The PDK used here is IHP SG13G2 with a modified .lib file: the timing, capacitance and power values were changed, while the .lef, .gds and wire RC files are unchanged. All results below are for the modified .lib, and differ from what the original PDK gives.

File: config.mk
export PLATFORM = ihp-sg13g2
export DESIGN_NAME = hdmi_pll_supervisor
export DESIGN_NICKNAME = d
export VERILOG_FILES = /design/src/rtl/hdmi_pll_pkg.sv /design/src/rtl/hdmi_pll_supervisor_sync.sv /design/src/rtl/hdmi_pll_supervisor.sv
export SDC_FILE = /design/constraint.sdc
export NUM_CORES = 1
export LEC_CHECK = 0
export BUFFER_PORTS_ARGS = -buffer_cell sg13g2_buf_2
export CAP_MARGIN = 10
export CORE_MARGIN = 20
export CORE_UTILIZATION = 24
export DETAILED_ROUTE_END_ITERATION = 8
export LIB_FILES = /design/modified/sg13g2_stdcell_typ_1p20V_25C.lib
export SETUP_SLACK_MARGIN = 0.4
export SLEW_MARGIN = 0
export SYNTH_ARGS = -nofsm -noshare
export SYNTH_HDL_FRONTEND = slang
export SYNTH_HIERARCHICAL = 1
export SYNTH_SLANG_ARGS = --single-unit
File: constraint.sdc
create_clock -name inclk0 -period 3.9 [get_ports inclk0]
set_clock_uncertainty 0.1 [all_clocks]
set_input_delay 0 -clock inclk0 [delete_from_list [all_inputs] [get_ports inclk0]]
set_output_delay 0 -clock inclk0 [all_outputs]
set_load 0.05 [all_outputs]
File: src/rtl/hdmi_pll_pkg.sv
// Shared types and 48 MHz default timing for the HDMI PLL lock supervisor.
package hdmi_pll_pkg;

    localparam int unsigned STATE_W = 3;
    localparam int unsigned RETRY_W = 4;
    localparam int unsigned LOSS_W  = 8;

    localparam int unsigned DEF_RST_CYCLES    = 16;
    localparam int unsigned DEF_LOCK_TIMEOUT  = 48000;
    localparam int unsigned DEF_STABLE_CYCLES = 4800;
    localparam int unsigned DEF_MAX_RETRIES   = 7;
    localparam int unsigned DEF_TMR_W         = 16;

    localparam int unsigned RETRY_MAX     = 15;
    localparam int unsigned LOCK_LOSS_MAX = 255;

    typedef enum logic [STATE_W-1:0] {
        ST_IDLE      = 3'd0,
        ST_PLL_RST   = 3'd1,
        ST_WAIT_LOCK = 3'd2,
        ST_STABLE    = 3'd3,
        ST_RUN       = 3'd4,
        ST_FAIL      = 3'd5
    } state_e;

    typedef struct packed {
        logic pll_rst;
        logic run_rst_n;
        logic fail;
    } ctl_t;

    // Moore decode of the control pins for a given state.
    function automatic ctl_t ctl_decode(input state_e st);
        ctl_t c;
        c.pll_rst   = (st == ST_IDLE) || (st == ST_PLL_RST) || (st == ST_FAIL);
        c.run_rst_n = (st == ST_RUN);
        c.fail      = (st == ST_FAIL);
        return c;
    endfunction

endpackage

File: src/rtl/hdmi_pll_supervisor_sync.sv
// Two-flop synchronizer for a single asynchronous level, reset to 0.
module sync_2ff (
    input  logic clk,
    input  logic rst_n,
    input  logic d,
    output logic q
);

    logic meta;

    always_ff @(posedge clk or negedge rst_n) begin
        if (!rst_n) begin
            meta <= 1'b0;
            q    <= 1'b0;
        end else begin
            meta <= d;
            q    <= meta;
        end
    end

endmodule

File: src/rtl/hdmi_pll_supervisor.sv
// PLL lock supervisor: pulses PLL RST, qualifies LOCK, releases the datapath
// reset, and retries on timeout or lock loss until a sticky FAIL.
module hdmi_pll_supervisor
    import hdmi_pll_pkg::*;
#(
    parameter int unsigned RST_CYCLES    = DEF_RST_CYCLES,
    parameter int unsigned LOCK_TIMEOUT  = DEF_LOCK_TIMEOUT,
    parameter int unsigned STABLE_CYCLES = DEF_STABLE_CYCLES,
    parameter int unsigned MAX_RETRIES   = DEF_MAX_RETRIES,
    parameter int unsigned TMR_W         = DEF_TMR_W
) (
    input  logic               inclk0,
    input  logic               resetn,
    input  logic               enable,
    input  logic               locked_async,
    output logic               pll_rst,
    output logic               run_rst_n,
    output logic [STATE_W-1:0] state,
    output logic [RETRY_W-1:0] retry_cnt,
    output logic [LOSS_W-1:0]  lock_loss_cnt,
    output logic               fail
);

    localparam longint unsigned TMR_MAX = (64'd1 << TMR_W) - 64'd1;

    if (TMR_W < 1 || TMR_W > 32) begin : g_bad_tmr_w
        $error("hdmi_pll_supervisor: TMR_W must be 1..32");
    end
    if (RST_CYCLES < 1 || LOCK_TIMEOUT < 1 || STABLE_CYCLES < 1) begin : g_bad_zero
        $error("hdmi_pll_supervisor: cycle parameters must be at least 1");
    end
    if (64'(RST_CYCLES) > TMR_MAX || 64'(LOCK_TIMEOUT) > TMR_MAX
        || 64'(STABLE_CYCLES) > TMR_MAX) begin : g_bad_tmr
        $error("hdmi_pll_supervisor: a cycle parameter does not fit in TMR_W bits");
    end
    if (MAX_RETRIES < 1 || MAX_RETRIES > RETRY_MAX) begin : g_bad_retries
        $error("hdmi_pll_supervisor: MAX_RETRIES must be 1..15");
    end

    localparam logic [TMR_W-1:0]   RST_LAST     = TMR_W'(RST_CYCLES - 1);
    localparam logic [TMR_W-1:0]   TIMEOUT_LAST = TMR_W'(LOCK_TIMEOUT - 1);
    localparam logic [TMR_W-1:0]   STABLE_LAST  = TMR_W'(STABLE_CYCLES - 1);
    localparam logic [RETRY_W-1:0] RETRY_LIMIT  = RETRY_W'(MAX_RETRIES);
    localparam logic [RETRY_W-1:0] RETRY_SAT    = RETRY_W'(RETRY_MAX);
    localparam logic [LOSS_W-1:0]  LOSS_SAT     = LOSS_W'(LOCK_LOSS_MAX);

    state_e             state_q;
    logic [TMR_W-1:0]   timer;
    logic [RETRY_W-1:0] retry_inc;
    logic               lk;
    ctl_t               ctl;

    sync_2ff u_lock_sync (
        .clk   (inclk0),
        .rst_n (resetn),
        .d     (locked_async),
        .q     (lk)
    );

    assign retry_inc = (retry_cnt == RETRY_SAT) ? retry_cnt : retry_cnt + 1'b1;

    // State, timer and counters; control pins are a registered decode of the
    // current state so they never glitch.
    always_ff @(posedge inclk0 or negedge resetn) begin
        if (!resetn) begin
            state_q       <= ST_IDLE;
            timer         <= '0;
            retry_cnt     <= '0;
            lock_loss_cnt <= '0;
            ctl           <= ctl_decode(ST_IDLE);
        end else begin
            ctl   <= ctl_decode(state_q);
            timer <= '0;
            if (!enable) begin
                state_q <= ST_IDLE;
                if (state_q == ST_FAIL) begin
                    retry_cnt <= '0;
                end
            end else begin
                case (state_q)
                    ST_IDLE: begin
                        state_q <= ST_PLL_RST;
                    end
                    ST_PLL_RST: begin
                        if (timer == RST_LAST) begin
                            state_q <= ST_WAIT_LOCK;
                        end else begin
                            timer <= timer + 1'b1;
                        end
                    end
                    ST_WAIT_LOCK: begin
                        // A lock arriving on the timeout cycle wins over the retry.
                        if (lk) begin
                            state_q <= ST_STABLE;
                        end else if (timer == TIMEOUT_LAST) begin
                            retry_cnt <= retry_inc;
                            state_q   <= (retry_inc == RETRY_LIMIT) ? ST_FAIL : ST_PLL_RST;
                        end else begin
                            timer <= timer + 1'b1;
                        end
                    end
                    ST_STABLE: begin
                        if (!lk) begin
                            state_q <= ST_WAIT_LOCK;
                        end else if (timer == STABLE_LAST) begin
                            state_q   <= ST_RUN;
                            retry_cnt <= '0;
                        end else begin
                            timer <= timer + 1'b1;
                        end
                    end
                    ST_RUN: begin
                        if (!lk) begin
                            state_q <= ST_PLL_RST;
                            if (lock_loss_cnt != LOSS_SAT) begin
                                lock_loss_cnt <= lock_loss_cnt + 1'b1;
                            end
                        end
                    end
                    ST_FAIL: begin
                        state_q <= ST_FAIL;
                    end
                    default: begin
                        state_q <= ST_IDLE;
                    end
                endcase
            end
        end
    end

    assign state     = state_q;
    assign pll_rst   = ctl.pll_rst;
    assign run_rst_n = ctl.run_rst_n;
    assign fail      = ctl.fail;

endmodule

File: ihp-sg13g2_excerpts/config.mk
# Some lines of ihp-sg13g2/config.mk
# The design's config.mk overrides what is set with ?=.
export DONT_USE_CELLS += \
sg13g2_lgcp_1 \
sg13g2_sighold \
sg13g2_slgcp_1 \
sg13g2_dfrbp_2
export CORE_MARGIN ?= 17.5
export PLACE_DENSITY ?= 0.65
export MIN_ROUTING_LAYER    ?= Metal2
export MAX_ROUTING_LAYER    ?= Metal5
File: ihp-sg13g2_excerpts/tech.lef
# Some lines of ihp-sg13g2/lef/sg13g2_tech.lef
LAYER Metal2
  TYPE ROUTING ;
  DIRECTION VERTICAL ;
  PITCH 0.48 ;
  WIDTH 0.20 ;
END Metal2
LAYER Metal3
  TYPE ROUTING ;
  DIRECTION HORIZONTAL ;
  PITCH 0.42 ;
  WIDTH 0.20 ;
END Metal3
LAYER Metal4
  TYPE ROUTING ;
  DIRECTION VERTICAL ;
  PITCH 0.48 ;
  WIDTH 0.20 ;
END Metal4
LAYER Metal5
  TYPE ROUTING ;
  DIRECTION HORIZONTAL ;
  PITCH 0.42 ;
  WIDTH 0.20 ;
END Metal5
# Some lines of ihp-sg13g2/lef/sg13g2_stdcell.lef
SITE CoreSite
  CLASS CORE ;
  SIZE 0.48 BY 3.78 ;
END CoreSite
File: ihp-sg13g2_excerpts/setRC.tcl
# Some lines of ihp-sg13g2/setRC.tcl
# kohm/um and pF/um, for estimates until the routed wires are extracted.
set_layer_rc -layer Metal2 -resistance 2.53519E-03 -capacitance 1.69121E-04
set_layer_rc -layer Metal3 -resistance 1.54329E-03 -capacitance 1.82832E-04
set_layer_rc -layer Metal4 -resistance 6.31424E-04 -capacitance 1.66454E-04
set_layer_rc -layer Metal5 -resistance 6.84051E-04 -capacitance 8.57431E-05
set_wire_rc -signal -resistance 2.07259E-03 -capacitance 1.73072E-04
set_wire_rc -clock -resistance 2.48603E-03 -capacitance 1.44812E-04
File: ihp-sg13g2_excerpts/modified/cells.lib
/* modified .lib (not the original values) */
/* An excerpt, not the whole library; the values are the modified ones that the flow read. Cells:
   for some kinds of gate, the type with the most instances after synthesis of the first run. Some
   cells of the worst setup path after synthesis of the first run are included. Some of that path's
   arcs have their delay table, with only the index points near the path's slews and loads. Where
   several tables fit an arc's edges, the slowest sets its delay; tables that set no delay on this
   path are left out. Further tables are examples, with their first few index points only. Other
   cells, attributes and tables are omitted. */
/* /design/modified/sg13g2_stdcell_typ_1p20V_25C.lib (modified) */
library (sg13g2_stdcell_typ_1p20V_25C) {
  delay_model : table_lookup;
  capacitive_load_unit (1,pf);
  leakage_power_unit : "1pW";
  time_unit : "1ns";
  voltage_unit : "1V";
  input_threshold_pct_fall : 50;
  input_threshold_pct_rise : 50;
  nom_voltage : 1.2;
  output_threshold_pct_fall : 50;
  output_threshold_pct_rise : 50;
  slew_lower_threshold_pct_fall : 20;
  slew_lower_threshold_pct_rise : 20;
  slew_upper_threshold_pct_fall : 80;
  slew_upper_threshold_pct_rise : 80;
  power_lut_template (POWER_7x7ds1) {
    variable_1 : input_transition_time;
    variable_2 : total_output_net_capacitance;
  }
  lu_table_template (TIMING_DELAY_7x7ds1) {
    variable_1 : input_net_transition;
    variable_2 : total_output_net_capacitance;
  }
  power_lut_template (passive_POWER_7x1ds1) {
    variable_1 : input_transition_time;
  }
  cell (sg13g2_a21oi_1) {
    area : 9.072;
    cell_leakage_power : 89.2921;
    pin (Y) {
      direction : "output";
      function : "!((A1*A2)+B1)";
      max_capacitance : 0.3;
      timing () {
        related_pin : "B1";
        timing_sense : negative_unate;
        timing_type : combinational;
        when : "(A1 * !A2)";
        cell_rise (TIMING_DELAY_7x7ds1) {
          index_1 ("0.0966, 0.174");
          index_2 ("0.001, 0.0234");
          values ( \
            "0.0743332, 0.221644", \
            "0.0915853, 0.256592" \
          );
        }
      }
    }
    pin (A1) {
      direction : "input";
      capacitance : 0.00277281;
    }
    pin (A2) {
      direction : "input";
      capacitance : 0.00280553;
    }
    pin (B1) {
      direction : "input";
      capacitance : 0.00264803;
    }
  }
  cell (sg13g2_and3_1) {
    area : 12.7008;
    cell_leakage_power : 74.7976;
    pin (X) {
      direction : "output";
      function : "(A*B*C)";
      max_capacitance : 0.3;
      timing () {
        related_pin : "A";
        timing_sense : positive_unate;
        timing_type : combinational;
        cell_rise (TIMING_DELAY_7x7ds1) {
          index_1 ("0.0186, 0.0966, 0.174");
          index_2 ("0.001, 0.0234, 0.039");
          values ( \
            "0.124063, 0.228401, 0.28907", \
            "0.167946, 0.272989, 0.334055", \
            "0.199892, 0.307053, 0.368149" \
          );
        }
      }
    }
    pin (A) {
      direction : "input";
      capacitance : 0.00207929;
    }
    pin (B) {
      direction : "input";
      capacitance : 0.00206182;
    }
    pin (C) {
      direction : "input";
      capacitance : 0.00206843;
    }
  }
  cell (sg13g2_buf_4) {
    area : 14.5152;
    cell_leakage_power : 145.062;
    pin (X) {
      direction : "output";
      function : "A";
      max_capacitance : 1.2;
      timing () {
        related_pin : "A";
        timing_sense : positive_unate;
        timing_type : combinational;
        cell_rise (TIMING_DELAY_7x7ds1) {
          index_1 ("0.0186, 0.0966, 0.174");
          index_2 ("0.001, 0.0936, 0.156");
          values ( \
            "0.0637764, 0.131825, 0.171445", \
            "0.101306, 0.170419, 0.209832", \
            "0.127862, 0.199201, 0.238462" \
          );
        }
      }
    }
    pin (A) {
      direction : "input";
      capacitance : 0.00370215;
    }
  }
  cell (sg13g2_dfrbpq_1) {
    area : 48.9888;
    cell_leakage_power : 306.31;
    pin (Q) {
      direction : "output";
      function : "IQ";
      max_capacitance : 0.3;
      timing () {
        related_pin : "CLK";
        timing_sense : non_unate;
        timing_type : rising_edge;
        cell_rise (TIMING_DELAY_7x7ds1) {
          index_1 ("0.0186, 0.0966, 0.174");
          index_2 ("0.0648, 0.108, 0.18");
          values ( \
            "0.346844, 0.469973, 0.675125", \
            "0.385885, 0.509095, 0.714378", \
            "0.412177, 0.535349, 0.74055" \
          );
        }
      }
    }
    pin (CLK) {
      direction : "input";
      capacitance : 0.00238192;
      internal_power () {
        rise_power (passive_POWER_7x1ds1) {
          index_1 ("0.0186, 0.0966");
          values ( \
            "0.00817463, 0.00788877" \
          );
        }
      }
    }
    pin (D) {
      direction : "input";
      capacitance : 0.00122087;
    }
    pin (RESET_B) {
      direction : "input";
      capacitance : 0.00437453;
    }
    ff (IQ,IQN) {
      clear : "RESET_B'";
      clocked_on : "CLK";
      next_state : "D";
    }
  }
  cell (sg13g2_inv_1) {
    area : 5.4432;
    cell_leakage_power : 31.5016;
    pin (Y) {
      direction : "output";
      function : "!(A)";
      max_capacitance : 0.3;
      timing () {
        related_pin : "A";
        timing_sense : negative_unate;
        timing_type : combinational;
        cell_rise (TIMING_DELAY_7x7ds1) {
          index_1 ("0.0186, 0.0966");
          index_2 ("0.001, 0.0234");
          values ( \
            "0.0292019, 0.120554", \
            "0.0565634, 0.180878" \
          );
        }
      }
    }
    pin (A) {
      direction : "input";
      capacitance : 0.0025807;
    }
  }
  cell (sg13g2_mux2_1) {
    area : 18.144;
    cell_leakage_power : 184.754;
    pin (X) {
      direction : "output";
      function : "(!S*A0)+(S*A1)";
      max_capacitance : 0.3;
      timing () {
        related_pin : "A0";
        timing_sense : positive_unate;
        timing_type : combinational;
        cell_rise (TIMING_DELAY_7x7ds1) {
          index_1 ("0.0186, 0.0966, 0.174");
          index_2 ("0.001, 0.0234, 0.039");
          values ( \
            "0.0699862, 0.132546, 0.171869", \
            "0.101446, 0.1643, 0.203709", \
            "0.122854, 0.1865, 0.226035" \
          );
        }
      }
    }
    pin (A0) {
      direction : "input";
      capacitance : 0.00214102;
    }
    pin (A1) {
      direction : "input";
      capacitance : 0.00222115;
    }
    pin (S) {
      direction : "input";
      capacitance : 0.00388874;
    }
  }
  cell (sg13g2_nand2_1) {
    area : 7.2576;
    cell_leakage_power : 40.6228;
    pin (Y) {
      direction : "output";
      function : "!(A*B)";
      max_capacitance : 0.3;
    }
    pin (A) {
      direction : "input";
      capacitance : 0.00253962;
    }
    pin (B) {
      direction : "input";
      capacitance : 0.00262075;
    }
  }
  cell (sg13g2_nand4_1) {
    area : 10.8864;
    pin (Y) {
      direction : "output";
      function : "!(A*B*C*D)";
      max_capacitance : 0.3;
      timing () {
        related_pin : "D";
        timing_sense : negative_unate;
        timing_type : combinational;
        cell_fall (TIMING_DELAY_7x7ds1) {
          index_1 ("0.0186, 0.0966, 0.174, 0.3294");
          index_2 ("0.001, 0.0234");
          values ( \
            "0.0887632, 0.279152", \
            "0.11641, 0.310284", \
            "0.135355, 0.335377", \
            "0.163164, 0.378796" \
          );
        }
      }
    }
    pin (A) {
      direction : "input";
      capacitance : 0.00252651;
    }
    pin (B) {
      direction : "input";
      capacitance : 0.0026491;
    }
    pin (C) {
      direction : "input";
      capacitance : 0.00266558;
    }
    pin (D) {
      direction : "input";
      capacitance : 0.00263942;
    }
  }
  cell (sg13g2_nor2_1) {
    area : 7.2576;
    cell_leakage_power : 54.7295;
    pin (Y) {
      direction : "output";
      function : "!(A+B)";
      max_capacitance : 0.3;
      internal_power () {
        related_pin : "B";
        rise_power (POWER_7x7ds1) {
          index_1 ("0.0186, 0.0966, 0.174");
          index_2 ("0.001, 0.0234, 0.039");
          values ( \
            "0.00242614, 0.00287993, 0.00288265", \
            "0.00233554, 0.00260482, 0.0026434", \
            "0.0025029, 0.0025808, 0.00260147" \
          );
        }
      }
    }
    pin (A) {
      direction : "input";
      capacitance : 0.00212848;
    }
    pin (B) {
      direction : "input";
      capacitance : 0.00204334;
    }
  }
  cell (sg13g2_nor2b_1) {
    area : 9.072;
    pin (Y) {
      direction : "output";
      function : "!(A+!B_N)";
      max_capacitance : 0.3;
      timing () {
        related_pin : "B_N";
        timing_sense : positive_unate;
        timing_type : combinational;
        cell_rise (TIMING_DELAY_7x7ds1) {
          index_1 ("0.174, 0.3294, 0.6408");
          index_2 ("0.001, 0.0234, 0.039");
          values ( \
            "0.144767, 0.294948, 0.397591", \
            "0.179732, 0.33082, 0.433703", \
            "0.227633, 0.382277, 0.484742" \
          );
        }
      }
    }
    pin (A) {
      direction : "input";
      capacitance : 0.00204644;
    }
    pin (B_N) {
      direction : "input";
      capacitance : 0.00158615;
    }
  }
  cell (sg13g2_o21ai_1) {
    area : 9.072;
    cell_leakage_power : 62.0536;
    pin (Y) {
      direction : "output";
      function : "!((A1+A2)*B1)";
      max_capacitance : 0.3;
      timing () {
        related_pin : "A1";
        timing_sense : negative_unate;
        timing_type : combinational;
        cell_rise (TIMING_DELAY_7x7ds1) {
          index_1 ("0.0186, 0.0966, 0.174");
          index_2 ("0.001, 0.0234");
          values ( \
            "0.0568153, 0.190083", \
            "0.0810461, 0.217627", \
            "0.0968014, 0.2412" \
          );
        }
      }
    }
    pin (A1) {
      direction : "input";
      capacitance : 0.00262981;
    }
    pin (A2) {
      direction : "input";
      capacitance : 0.00260567;
    }
    pin (B1) {
      direction : "input";
      capacitance : 0.00250351;
    }
  }
  cell (sg13g2_or2_1) {
    area : 9.072;
    cell_leakage_power : 73.5328;
    pin (X) {
      direction : "output";
      function : "(A+B)";
      max_capacitance : 0.3;
      timing () {
        related_pin : "A";
        timing_sense : positive_unate;
        timing_type : combinational;
        cell_rise (TIMING_DELAY_7x7ds1) {
          index_1 ("0.0186, 0.0966");
          index_2 ("0.001, 0.0234");
          values ( \
            "0.0834227, 0.181065", \
            "0.138425, 0.236841" \
          );
        }
      }
    }
    pin (A) {
      direction : "input";
      capacitance : 0.00182687;
    }
    pin (B) {
      direction : "input";
      capacitance : 0.00169987;
    }
  }
  cell (sg13g2_xnor2_1) {
    area : 14.5152;
    cell_leakage_power : 105.174;
    pin (Y) {
      direction : "output";
      function : "!(A^B)";
      max_capacitance : 0.3;
      timing () {
        related_pin : "B";
        timing_sense : positive_unate;
        timing_type : combinational;
        when : "A";
        cell_fall (TIMING_DELAY_7x7ds1) {
          index_1 ("0.0966, 0.174, 0.3294");
          index_2 ("0.001, 0.0234, 0.039");
          values ( \
            "0.133066, 0.252955, 0.334673", \
            "0.159677, 0.281047, 0.362737", \
            "0.19783, 0.322578, 0.404059" \
          );
        }
      }
      internal_power () {
        related_pin : "B";
        rise_power (POWER_7x7ds1) {
          index_1 ("0.0186, 0.0966, 0.174");
          index_2 ("0.001, 0.0234");
          values ( \
            "0.00604554, 0.00602042", \
            "0.00578928, 0.00590909", \
            "0.00579352, 0.00591969" \
          );
        }
      }
    }
    pin (A) {
      direction : "input";
      capacitance : 0.00489096;
    }
    pin (B) {
      direction : "input";
      capacitance : 0.00442683;
    }
  }
}
# results with the modified .lib
* Word level (Yosys, flattened, before mapping)
Cells that the tools add are included.
Storage, ports and cells: register bits after elaboration 36, bits in latches 0, input bits 4, logic and storage cells 64, memory bits (read-only) 0, RAM bits 0, memories 0
Operators by class: bitwise operators 1, shift operators 0, $lt $le $gt $ge 0, equality and inequality tests 20, multiplexer cells 24, reductions and logical operators 7, $add $sub $neg 3, divide/modulo/power cells 0, multiply operators 0
Operators by type and width (number):
- 16-bit 2-to-1 mux | 6
- 16-bit case mux with 3 select lines | 1
- 4-bit 2-to-1 mux | 7
- 3-bit 2-to-1 mux | 8
- 3-bit case mux with 6 select lines | 1
- 16-bit by 1-bit adder with 16-bit output, second input constant | 1
- 16-bit by 13-bit equality test with 1-bit output, second input constant | 1
- 16-bit equality test, second input constant | 1
- 16-bit by 4-bit equality test with 1-bit output, second input constant | 1
- 3-bit != test, second input constant | 4
- 8-bit by 1-bit adder with 8-bit output, second input constant | 1
- 8-bit != test, second input constant | 1
- 4-bit case mux with 2 select lines | 1
- 4-bit AND reduction | 2
- 3-bit by 2-bit equality test with 1-bit output, second input constant | 2
- 3-bit equality test, second input constant | 2
- 3-bit by 2-bit != test with 1-bit output, second input constant | 2
- 6-bit AND reduction | 1
- 4-bit by 1-bit adder with 4-bit output, second input constant | 1
- 4-bit by 3-bit equality test with 1-bit output, second input constant | 1
- 4-bit equality test, second input constant | 1
- 4-bit by 3-bit != test with 1-bit output, second input constant | 1
- 4-bit != test, second input constant | 1
- 3-bit by 1-bit equality test with 1-bit output, second input constant | 1
- other kinds (5) | 6

* Longest topological paths before layout
Gate-level depths: netlist of the first run.
depth in word-level cells 8, mapped depth 6, gate-level depth less buffers 6

* Modules after synthesis
Netlist of the first run, hierarchy kept.
By module, submodules not included:
- hdmi_pll_supervisor | times used 1, cells an instance 198, area each 3329.3 um^2
- sync_2ff | times used 1, cells an instance 2, area each 98.0 um^2

* Worst setup path before layout of the first run
OpenSTA, ideal clock, no wires.
path kind reg2reg, from register state_q[2], in the netlist state[2], to register lock_loss_cnt[5], data required time 3.661 ns, setup time 0.139 ns, arrival 1.218 ns, buffers on the path 0, stages on the path, launching flop included 6, clock period less this slack 1.456 ns, slack 2.444 ns, cell sequence dfrbpq_1 -> nor2b_1 -> nand4_1 -> a21oi_1 -> nand4_1 -> xnor2_1
On the way: longest elaborated chain between the ends 2
RTL lines:
- start: declaration | line hdmi_pll_supervisor.sv:47 | state_e state_q;
- start signal: assignment | line hdmi_pll_supervisor.sv:97 | state_q <= (retry_inc == RETRY_LIMIT) ? ST_FAIL : ST_PLL_RST;
- 3-bit equality test | line hdmi_pll_supervisor.sv:80 | case (state_q)
- 4-bit AND reduction (no source line)
- end signal: assignment | line hdmi_pll_supervisor.sv:116 | lock_loss_cnt <= lock_loss_cnt + 1'b1;
- end: declaration | line hdmi_pll_supervisor.sv:20 | output logic [LOSS_W-1:0] lock_loss_cnt,
Every way passes these cells. A chain may end at the register's enable or synchronous reset.

* Worst setup path in the final report of the first run
from register timer[1], to register retry_cnt[2]
On the way: longest elaborated chain between the ends 3
RTL lines:
- start: declaration | line hdmi_pll_supervisor.sv:48 | logic [TMR_W-1:0] timer;
- start signal: assignment | line hdmi_pll_supervisor.sv:88 | timer <= timer + 1'b1;
- start signal: assignment | line hdmi_pll_supervisor.sv:99 | timer <= timer + 1'b1;
- start signal: assignment | line hdmi_pll_supervisor.sv:109 | timer <= timer + 1'b1;
- 16-bit by 13-bit equality test with 1-bit output or 16-bit equality test (tied branches) | line hdmi_pll_supervisor.sv:105, hdmi_pll_supervisor.sv:95
- 3-bit != test (no source line)
- 6-bit AND reduction (no source line) (*)
- end signal: assignment | line hdmi_pll_supervisor.sv:96 | retry_cnt <= retry_inc;
- end: declaration | line hdmi_pll_supervisor.sv:19 | output logic [RETRY_W-1:0] retry_cnt,
Mark *: on every way between the ends. The rest lies on a longest branch, timed or not.

* Use of the excerpt's cells after synthesis of the first run
Instances and area:
- dfrbpq_1 | number 36, total area 1763.6 um^2
- nor2_1 | number 23, total area 166.9 um^2
- a21oi_1 | number 14, total area 127.0 um^2
- nand2_1 | number 14, total area 101.6 um^2
- xnor2_1 | number 11, total area 159.7 um^2
- inv_1 | number 8, total area 43.5 um^2
- and3_1 | number 7, total area 88.9 um^2
- nand4_1 | number 7, total area 76.2 um^2
- nor2b_1 | number 7, total area 63.5 um^2
- o21ai_1 | number 7, total area 63.5 um^2
- buf_4 | number 2, total area 29.0 um^2
- or2_1 | number 2, total area 18.1 um^2
- mux2_1 | number 1, total area 18.1 um^2
- other types (15) | number 61, total area 707.5 um^2
- all cells | number 200, total area 3427.3 um^2

* Slew, load and delay along the worst setup path after synthesis of the first run
OpenSTA, ideal clock, no wires.
Start of the path: path kind reg2reg, clock arrival at the launching flip-flop 0.0000 ns
Arc by arc:
- dfrbpq_1 | timing arc CLK to Q, edges rise to rise, slew at the input 0.0000 ns, fanout 10, load 0.0705 pF, cell delay 0.3537 ns
- nor2b_1 | timing arc B_N to Y, edges rise to rise, slew at the input 0.3006 ns, fanout 3, load 0.0066 pF, cell delay 0.2110 ns
- nand4_1 | timing arc D to Y, edges rise to fall, slew at the input 0.0870 ns, fanout 2, load 0.0046 pF, cell delay 0.1439 ns
- a21oi_1 | timing arc B1 to Y, edges fall to rise, slew at the input 0.1130 ns, fanout 6, load 0.0182 pF, cell delay 0.1939 ns
- nand4_1 | timing arc D to Y, edges rise to fall, slew at the input 0.1895 ns, fanout 1, load 0.0044 pF, cell delay 0.1688 ns
- xnor2_1 | timing arc B to Y, edges fall to fall, slew at the input 0.1320 ns, fanout 1, load 0.0012 pF, cell delay 0.1465 ns
At the end point: arrival 1.2178 ns, data required time 3.6614 ns, slack 2.4436 ns

# results with the modified .lib
==> results.sh, run 1 <==
export IMPL_drv_fanout=0
export IMPL_io_buffers=21
export IMPL_clkSlewWorstSetupHoldPaths_ns=0.03
export IMPL_cp_max_fo=6
export IMPL_routedWlPerCell_um=24.2
export IMPL_cts_tree="built"
export IMPL_avgSynthCellArea_um2=17.1
export IMPL_insertedDiodeCount=0
export IMPL_detail_route_antenna_nets=0
export IMPL_totalWireLength_um=5960
export IMPL_antenna_found_initial=0
export IMPL_drive_above_1_share_pct=14.2
export IMPL_syn_cell_area_um2=3430
export IMPL_fill_cells=923
export IMPL_clock_fmax_mhz=652
export IMPL_yosysUniqueCellTypes=28
export IMPL_numCtsBuffers=9
export IMPL_ys_ff_latch=36
export IMPL_synthTopCellsByArea="dfrbpq_1 (51%), nor2_1 (4.9%), xnor2_1 (4.7%), xor2_1 (3.8%), a21oi_1 (3.7%)"
export IMPL_final_nets=248
export IMPL_hold_viol_final=0
export IMPL_rsz0062_at_grt="no"
export IMPL_dr_pass1_iters=5
export IMPL_cts_root_buffer="buf_4"
export IMPL_io_pins=22
export IMPL_synth_common_cells="dfrbpq_1 (36), nor2_1 (23), a21oi_1 (14), nand2_1 (14), nand3_1 (13)"
export IMPL_synth_ff_type="dfrbpq_1"
export IMPL_globalplace_congestion=0.505
export IMPL_placed_cells_incl_taps=230
export IMPL_drtIter0Drc=88
export IMPL_synthCells=200
export IMPL_die_height_um=160
export IMPL_core_um2=13500
export IMPL_start_kind="register"
export IMPL_worst_ir_drop_vdd_mv=2.70
export IMPL_dp_slack_ns=2.39
export IMPL_path_cells="and4_2, and3_1, and4_1, o21ai_1, a22oi_1"
export IMPL_timing_slew_headroom_pct=88.9
export IMPL_well_tap_count=0
export IMPL_worst_endpoint_arrival_ns=1.50
export IMPL_setup_violations=0
export IMPL_grt_pass1_wl_um=9910
export IMPL_die_area_um2=25400
export IMPL_grt_total_usage_pct=3.39
export IMPL_stdcell_count=246
export IMPL_route_detailed_drc=0
export IMPL_dp_hpwl_um=4560
export IMPL_holdWs_ns=0.108
export IMPL_p_leak_nw=469
export IMPL_hold_class="register to register"
export IMPL_setup_ws_ns=2.37
export IMPL_required_ns=3.86
export IMPL_cts_buffer_depth=2
export IMPL_design_area_um2=3870
export IMPL_synth_area_leader_cell="dfrbpq_1"
export IMPL_power_density_nw_per_um2=148
export IMPL_yosysTopAreaCellShare_pct=51.5
export IMPL_die_w_um=160
export IMPL_viasPerCell=6.40
export IMPL_postPlaceCellArea_um2=3670
export IMPL_outcome="finished, final reports clean"
export IMPL_worstMarginPinSlew_ns=0.280
export IMPL_cp_end_kind="register"
export IMPL_final_max_slew_viol_count=0
export IMPL_grt_start_max_net_pins=9
export IMPL_slowest_delay_ns=0.31
export IMPL_yosys_cell_count_top_type="dfrbpq_1"
export IMPL_setup_tns_ns=0
export IMPL_num_vias=1574
export IMPL_fin_crit_sh_pct=39.3
export IMPL_rows=30
export IMPL_grt_overflow=0
export IMPL_syn_num_nets=204
export IMPL_clock_sinks=36
export IMPL_cpMaxStageDelayCell="and3_1"
export IMPL_path_class="register to register"
export IMPL_yosys_warnings=4
export IMPL_yosysSeqAreaShare_pct=51.5
export IMPL_maxCapViolations=0
export IMPL_start_util_pct=25.4
export IMPL_grt_pass1_vias=1686
export IMPL_syn2layout_area_growth_pct=12.9
export IMPL_fin_util_pct=28.7
export IMPL_h_tree_depth=3
export IMPL_total_power_mw=0.572
export IMPL_clk_insertion_delay_late_ns=0.20
export IMPL_finalCriticalPeriod_ns=1.53
path summary, 6_finish.rpt:
check | start | end | slack [ns] | cells past startpoint
worst max-delay path | timer[1] | retry_cnt[2] | 2.37 | 5
worst min-delay path | u_lock_sync/meta | u_lock_sync/q | 0.11 | 0
worst max register to register | timer[1] | retry_cnt[2] | 2.37 | 5
worst min register to register | u_lock_sync/meta | u_lock_sync/q | 0.11 | 0
max in group asynchronous | resetn | timer[11] | 2.83 | 6
min in group asynchronous | resetn | lock_loss_cnt[4] | 0.21 | 2
worst max-delay path: cells and delay by family, from the launching register on:
kind	cells	cell delay [ns]
and+or+nand+nor	3	0.92
AOI/OAI and AO/OA	2	0.15
DFF	1	0.23
cell families after synthesis:
family                    count (synthesis)  synth area share [%]
and+or+nand+nor                         101                  28.0
xor gates and xnor gates                 20                  8.47
muxes                                     1                 0.529
buffers and inverters                    10                  2.12
AOI/OAI and AO/OA                        32                  9.47
DFF                                      36                  51.5
cells in the final DEF, fill, tap and decap left out, drive strengths merged:
| cell | instances |
|---|---|
| a21o | 6 |
| a21oi | 15 |
| a22oi | 4 |
| and2 | 3 |
| and3 | 7 |
| and4 | 5 |
| buf | 41 |
| dfrbpq | 36 |
| dlygate4sd3 | 3 |
| inv | 12 |
| mux2 | 1 |
| nand2 | 14 |
| nand2b | 2 |
| nand3 | 13 |
| nand3b | 3 |
| nand4 | 7 |
| nor2 | 23 |
| nor2b | 7 |
| nor3 | 10 |
| nor4 | 4 |
| o21ai | 7 |
| or2 | 2 |
| or3 | 1 |
| xnor2 | 11 |
| xor2 | 9 |
report_power, final:
group | internal [mW] | switching, mW | total (mW)
registers | 0.371 | 0.00280 | 0.374
clock network | 0.0983 | 0.0771 | 0.176
logic | 0.00818 | 0.0140 | 0.0222
final cells by class:
cell class	count	area, um2	area share, %
clock buffer	9	131	3.38
clock inverter	4	21.8	0.563
inverter	8	43.5	1.13
multi-input combinational	154	1590	41.1
sequential	36	1760	45.6
timing repair buffer	35	319	8.25
layer usage:
metal,track usage [%],routed length [um],vias to the layer above
Metal1,-,-,827
Metal2,8.21,3040,712
Metal4,0.0532,148,0
Metal5,0,0,-
Metal3,5.58,2780,35
sequential cells by signal (all words and copies together), names as in the netlist:
register          count
lock_loss_cnt         8
state                 3
retry_cnt             4
pll_rst               1
run_rst_n             1
u_lock_sync/q         1
timer                16
fail                  1
u_lock_sync/meta      1
what timing repair did:
item                                   4_1_cts  5_1_grt
hold buffers                                 3        0
endpoints found under the hold margin        6        0
resized for setup                            0        0
setup buffers                                0        0
Note: power is estimated with default switching activity, not from simulation.
==> run 2: changes to the inputs <==
clock period = 1.4 ns   (was 3.9 ns; I/O delays follow)
# results with the modified .lib
==> results.sh, run 2 (synthesis results as in run 1) <==
export IMPL_outcome="finished, final reports clean"
export IMPL_cts_tree="built"
export IMPL_required_ns=1.38
export IMPL_final_nets=305
export IMPL_antenna_found_initial=0
export IMPL_power_density_nw_per_um2=367
export IMPL_worst_ir_drop_vdd_mv=3.61
export IMPL_maxCapViolations=0
export IMPL_cp_max_fo=3
export IMPL_worstMarginPinSlew_ns=0.188
export IMPL_die_w_um=160
export IMPL_finalCriticalPeriod_ns=1.33
export IMPL_design_area_um2=4460
export IMPL_postPlaceCellArea_um2=3850
export IMPL_numCtsBuffers=9
export IMPL_setup_tns_ns=0
export IMPL_hold_end="lock_loss_cnt[6]"
export IMPL_start_util_pct=25.4
export IMPL_reg2reg_from="timer[1]"
export IMPL_largest_reg_flops=16
export IMPL_drive_above_1_share_pct=30.6
export IMPL_path_cells="and4_2, and3_1, buf_2, a21oi_2, buf_2, nor3_2, nor4_1"
export IMPL_dr_pass1_iters=4
export IMPL_cpMaxStageDelayCell="and4_2"
export IMPL_timing_slew_headroom_pct=92.5
export IMPL_insertedDiodeCount=0
export IMPL_num_vias=1794
export IMPL_final_common_cell="buf_1"
export IMPL_grt_overflow=0
export IMPL_h_tree_depth=3
export IMPL_grt_pass1_vias=1805
export IMPL_clk_insertion_delay_late_ns=0.20
export IMPL_p_leak_nw=442
export IMPL_path_class="register to register"
export IMPL_die_height_um=160
export IMPL_cts_buffer_depth=2
export IMPL_timing_critical_path_buf_inv=2
export IMPL_rows=30
export IMPL_totalWireLength_um=6950
export IMPL_fin_crit_sh_pct=94.8
export IMPL_final_max_slew_viol_count=0
export IMPL_cp_end_kind="register"
export IMPL_slowest_delay_ns=0.25
export IMPL_well_tap_count=0
export IMPL_most_common_layout_cells="buf_1 (49), buf_2 (40), dfrbpq_1 (22)"
export IMPL_drtIter0Drc=101
export IMPL_clkSlewWorstSetupHoldPaths_ns=0.04
export IMPL_fill_cells=896
export IMPL_clock_fmax_mhz=754
export IMPL_io_buffers=21
export IMPL_syn2layout_area_growth_pct=30.2
export IMPL_core_um2=13500
export IMPL_route_detailed_drc=0
export IMPL_worst_endpoint_arrival_ns=1.30
export IMPL_clock_sinks=36
export IMPL_globalplace_congestion=0.494
export IMPL_detail_route_antenna_nets=0
export IMPL_die_area_um2=25400
export IMPL_hold_class="primary input to register"
export IMPL_hold_viol_final=0
export IMPL_viasPerCell=5.90
export IMPL_hold_depth=5
export IMPL_dp_hpwl_um=4790
export IMPL_r2r_end="timer[9]"
export IMPL_setup_violations=0
export IMPL_largestRegisters="timer x16, lock_loss_cnt x8, retry_cnt x4"
export IMPL_drv_fanout=0
export IMPL_r2r_cells=7
export IMPL_rsz0062_at_grt="yes"
export IMPL_grt_start_max_net_pins=9
export IMPL_cts_root_buffer="buf_4"
export IMPL_io_pins=22
export IMPL_routedWlPerCell_um=22.9
export IMPL_grt_total_usage_pct=3.83
export IMPL_grt_pass1_wl_um=11100
export IMPL_crit_family="simple AND/OR/NAND/NOR gates"
export IMPL_fin_util_pct=33.1
export IMPL_top_register="timer"
export IMPL_hold_start="enable"
export IMPL_start_kind="register"
export IMPL_crit_top_cell="buf_2"
export IMPL_r2r_slack_ns=0.07
-- run 2: cell count changes in the layout (fill, tap and decap cells not counted), moves of 3 or more --
| cell | previous run | this run |
|---|---|---|
| a21oi_1 | 14 | 11 |
| a21oi_2 | 1 | 4 |
| buf_1 | 11 | 49 |
| buf_2 | 21 | 40 |
| dfrbpq_1 | 36 | 22 |
| dfrbpq_2 | 0 | 14 |
| nand2_1 | 14 | 8 |
| nand2_2 | 0 | 6 |
| nor2_1 | 23 | 18 |
| nor2_2 | 0 | 5 |
| nor2b_1 | 7 | 4 |
| nor2b_2 | 0 | 3 |
| nor3_1 | 9 | 6 |
| nor3_2 | 1 | 4 |
-- run 2: area by class of cell --
class / instances / area, um2 / share of cell area [%]
clock buffer: 10 / 138 / 3.09
clock inverter: 4 / 21.8 / 0.488
inverter: 8 / 47.2 / 1.06
multi-input combinational: 154 / 1680 / 37.7
sequential: 36 / 1790 / 40.1
timing repair buffer: 92 / 784 / 17.6
-- run 2: worst register-to-register path, stage by stage (launching register included) --
cell and delay (ns):
dfrbpq_2 0.20, and4_2 0.25, and3_1 0.20, buf_2 0.09
a21oi_2 0.05, buf_2 0.08, nor3_2 0.14, nor4_1 0.08
-- run 2: layer usage --
metal / GRT usage (%) / routed length [um]
Metal3: 5.64 / 2800
Metal5: 0 / 12
Metal4: 0.0177 / 215
Metal2: 10.2 / 3920
-- run 2: what timing repair did --
item / 4_1_cts / 5_1_grt
hold buffers: 3 / 0
hold endpoints to repair: 8 / 0
resized for setup: 21 / 21
endpoints found under the setup margin: 31 / 31
pin swaps: 22 / 16
setup buffers: 25 / 13
-- run 2: metrics by stage --
step	std cells	power, mW	setup slack [ns]	hold slack, ns
floorplan	200	1.08	0.0954	-0.0668
CTS	291	1.64	0.106	0.0302
global placement	249	1.11	0.0509	-0.0113
detailed placement	249	1.11	0.0238	-0.00927
finish	304	1.64	0.0735	0.0379
global route	304	1.70	0.00795	0.0406
-- run 2: how the worst max path moves through the flow --
stage	cells past startpoint	endpoint	from	slack [ns]
final	7	timer[9]	timer[1]	0.07
after global routing	7	timer[13]	timer[3]	0.008
after CTS	6	retry_cnt[0]	timer[1]	0.11
after detailed placement	5	retry_cnt[3]	timer[8]	0.02
after global placement	5	retry_cnt[1]	timer[12]	0.05
after floorplan	6	retry_cnt[2]	timer[3]	0.1
-- run 2: power breakdown --
group | internal, mW | total [mW] | switching [mW]
logic | 0.0298 | 0.0754 | 0.0456
clock network | 0.283 | 0.521 | 0.237
registers | 1.04 | 1.04 | 0.00553
total | 1.35 | 1.64 | 0.288
==> run 3: changes to the inputs <==
MAX_ROUTING_LAYER = Metal4   (was not set)
# results with the modified .lib
==> results.sh, run 3 (synthesis results as in run 1) <==
export IMPL_wl_metal2_um=3940
export IMPL_cts_root_buffer="buf_4"
export IMPL_final_max_slew_viol_count=0
export IMPL_clock_sinks=36
export IMPL_final_common_cell="buf_1"
export IMPL_largestRegisters="timer x16, lock_loss_cnt x8, retry_cnt x4"
export IMPL_design_area_um2=4460
export IMPL_well_tap_count=0
export IMPL_setup_tns_ns=0
export IMPL_io_pins=22
export IMPL_worst_ir_drop_vdd_mv=3.61
export IMPL_final_seq_area_um2=1790
export IMPL_hold_start="enable"
export IMPL_clock_fmax_mhz=752
export IMPL_clk_insertion_delay_late_ns=0.20
export IMPL_hold_viol_final=0
export IMPL_detail_route_antenna_nets=0
export IMPL_worst_endpoint_arrival_ns=1.31
export IMPL_power_density_nw_per_um2=366
export IMPL_io_buffers=21
export IMPL_rsz0062_at_grt="yes"
export IMPL_timing_slew_headroom_pct=92.3
export IMPL_critPathLaunch="timer[1]"
export IMPL_start_util_pct=25.4
export IMPL_maxCapViolations=0
export IMPL_worstMarginPinSlew_ns=0.193
export IMPL_num_vias=1798
export IMPL_cp_max_fo=3
export IMPL_required_ns=1.38
export IMPL_dp_hpwl_um=4790
export IMPL_reg2reg_from="timer[1]"
export IMPL_top_register="timer"
export IMPL_hold_class="primary input to register"
export IMPL_grt_total_usage_pct=5.32
export IMPL_outcome="finished, final reports clean"
export IMPL_routedWlPerCell_um=22.8
export IMPL_clkSlewWorstSetupHoldPaths_ns=0.04
export IMPL_die_area_um2=25400
export IMPL_dr_pass1_iters=4
export IMPL_route_detailed_drc=0
export IMPL_numCtsBuffers=9
export IMPL_fin_util_pct=33.1
export IMPL_syn2layout_area_growth_pct=30.2
export IMPL_cts_buffer_depth=2
export IMPL_start_kind="register"
export IMPL_setup_violations=0
export IMPL_core_um2=13500
export IMPL_insertedDiodeCount=0
export IMPL_grt_pass1_vias=1807
export IMPL_p_leak_nw=442
export IMPL_cts_tree="built"
export IMPL_drtIter0Drc=116
export IMPL_globalplace_congestion=0.595
export IMPL_path_class="register to register"
export IMPL_largest_reg_flops=16
export IMPL_top_layer="Metal4"
export IMPL_wl_metal4_um=205
export IMPL_antenna_found_initial=0
export IMPL_multi_input_comb_area_um2=1680
export IMPL_die_height_um=160
export IMPL_final_nets=305
export IMPL_finalCriticalPeriod_ns=1.33
export IMPL_die_w_um=160
export IMPL_postPlaceCellArea_um2=3850
export IMPL_cp_end_kind="register"
export IMPL_grt_overflow=0
export IMPL_fill_cells=896
export IMPL_fin_crit_sh_pct=95.0
export IMPL_drv_fanout=0
export IMPL_drive_above_1_share_pct=30.6
export IMPL_h_tree_depth=3
export IMPL_rows=30
export IMPL_grt_pass1_wl_um=11100
export IMPL_grt_start_max_net_pins=9
export IMPL_most_common_layout_cells="buf_1 (49), buf_2 (40), dfrbpq_1 (22)"
export IMPL_viasPerCell=5.91
export IMPL_dr_wl_metal3_um=2800
export IMPL_totalWireLength_um=6940
export IMPL_total_power_mw=1.64
==> run 3: cell counts in the layout (fill, tap and decap cells not counted) <==
No cell type changed its count.
==> run 3: layout make-up <==
type	count	area share, %
Timing Repair Buffer	92	17.6
Clock buffer	10	3.09
Clock inverter	4	0.488
Multi-Input combinational cell	154	37.7
Sequential cell	36	40.1
Inverter	8	1.06
==> run 3: power by group <==
part | internal, mW | total (mW) | switching [mW]
Clock | 0.283 | 0.518 | 0.235
Combinational | 0.0298 | 0.0755 | 0.0457
Sequential | 1.04 | 1.04 | 0.00555
Total | 1.35 | 1.64 | 0.286
==> run 3: routing by layer <==
layer / GRT usage, % / up-vias
Metal1: - / 944
Metal2: 10.2 / 815
Metal3: 5.60 / 39
Metal4: 0.0177 / 0
Metal5: - / -
==> run 3: per-stage QoR <==
stage | hold slack, ns | cells | setup WS, ns
floorplan | -0.0668 | 200 | 0.0954
global placement | -0.0113 | 249 | 0.0509
detailed placement | -0.00927 | 249 | 0.0238
CTS | 0.0302 | 291 | 0.106
global route | 0.0418 | 304 | 0.00795
finish | 0.0377 | 304 | 0.0705
==> run 3: worst paths after layout <==
check	endpoint	slack, ns	cells after the start
worst max-delay path	timer[9]	0.07	7
max in group asynchronous	fail	0.56	4
worst max register to register	timer[9]	0.07	7
min in group asynchronous	timer[14]	0.24	2
worst min-delay path	lock_loss_cnt[6]	0.04	5
worst min register to register	u_lock_sync/q	0.11	0
==> run 3: critical path, cell delays in order (launching register included) <==
cell      delay [ns]
dfrbpq_2        0.20
and4_2          0.25
and3_1          0.20
buf_2           0.09
a21oi_2         0.05
buf_2           0.08
nor3_2          0.14
nor4_1          0.08
==> run 3: what timing repair did <==
item | CTS | global route
pin swaps | 22 | 16
gates resized for setup | 21 | 21
hold buffers | 3 | 0
setup buffers | 25 | 13
setup endpoints to repair | 31 | 31
endpoints found under the hold margin | 8 | 0
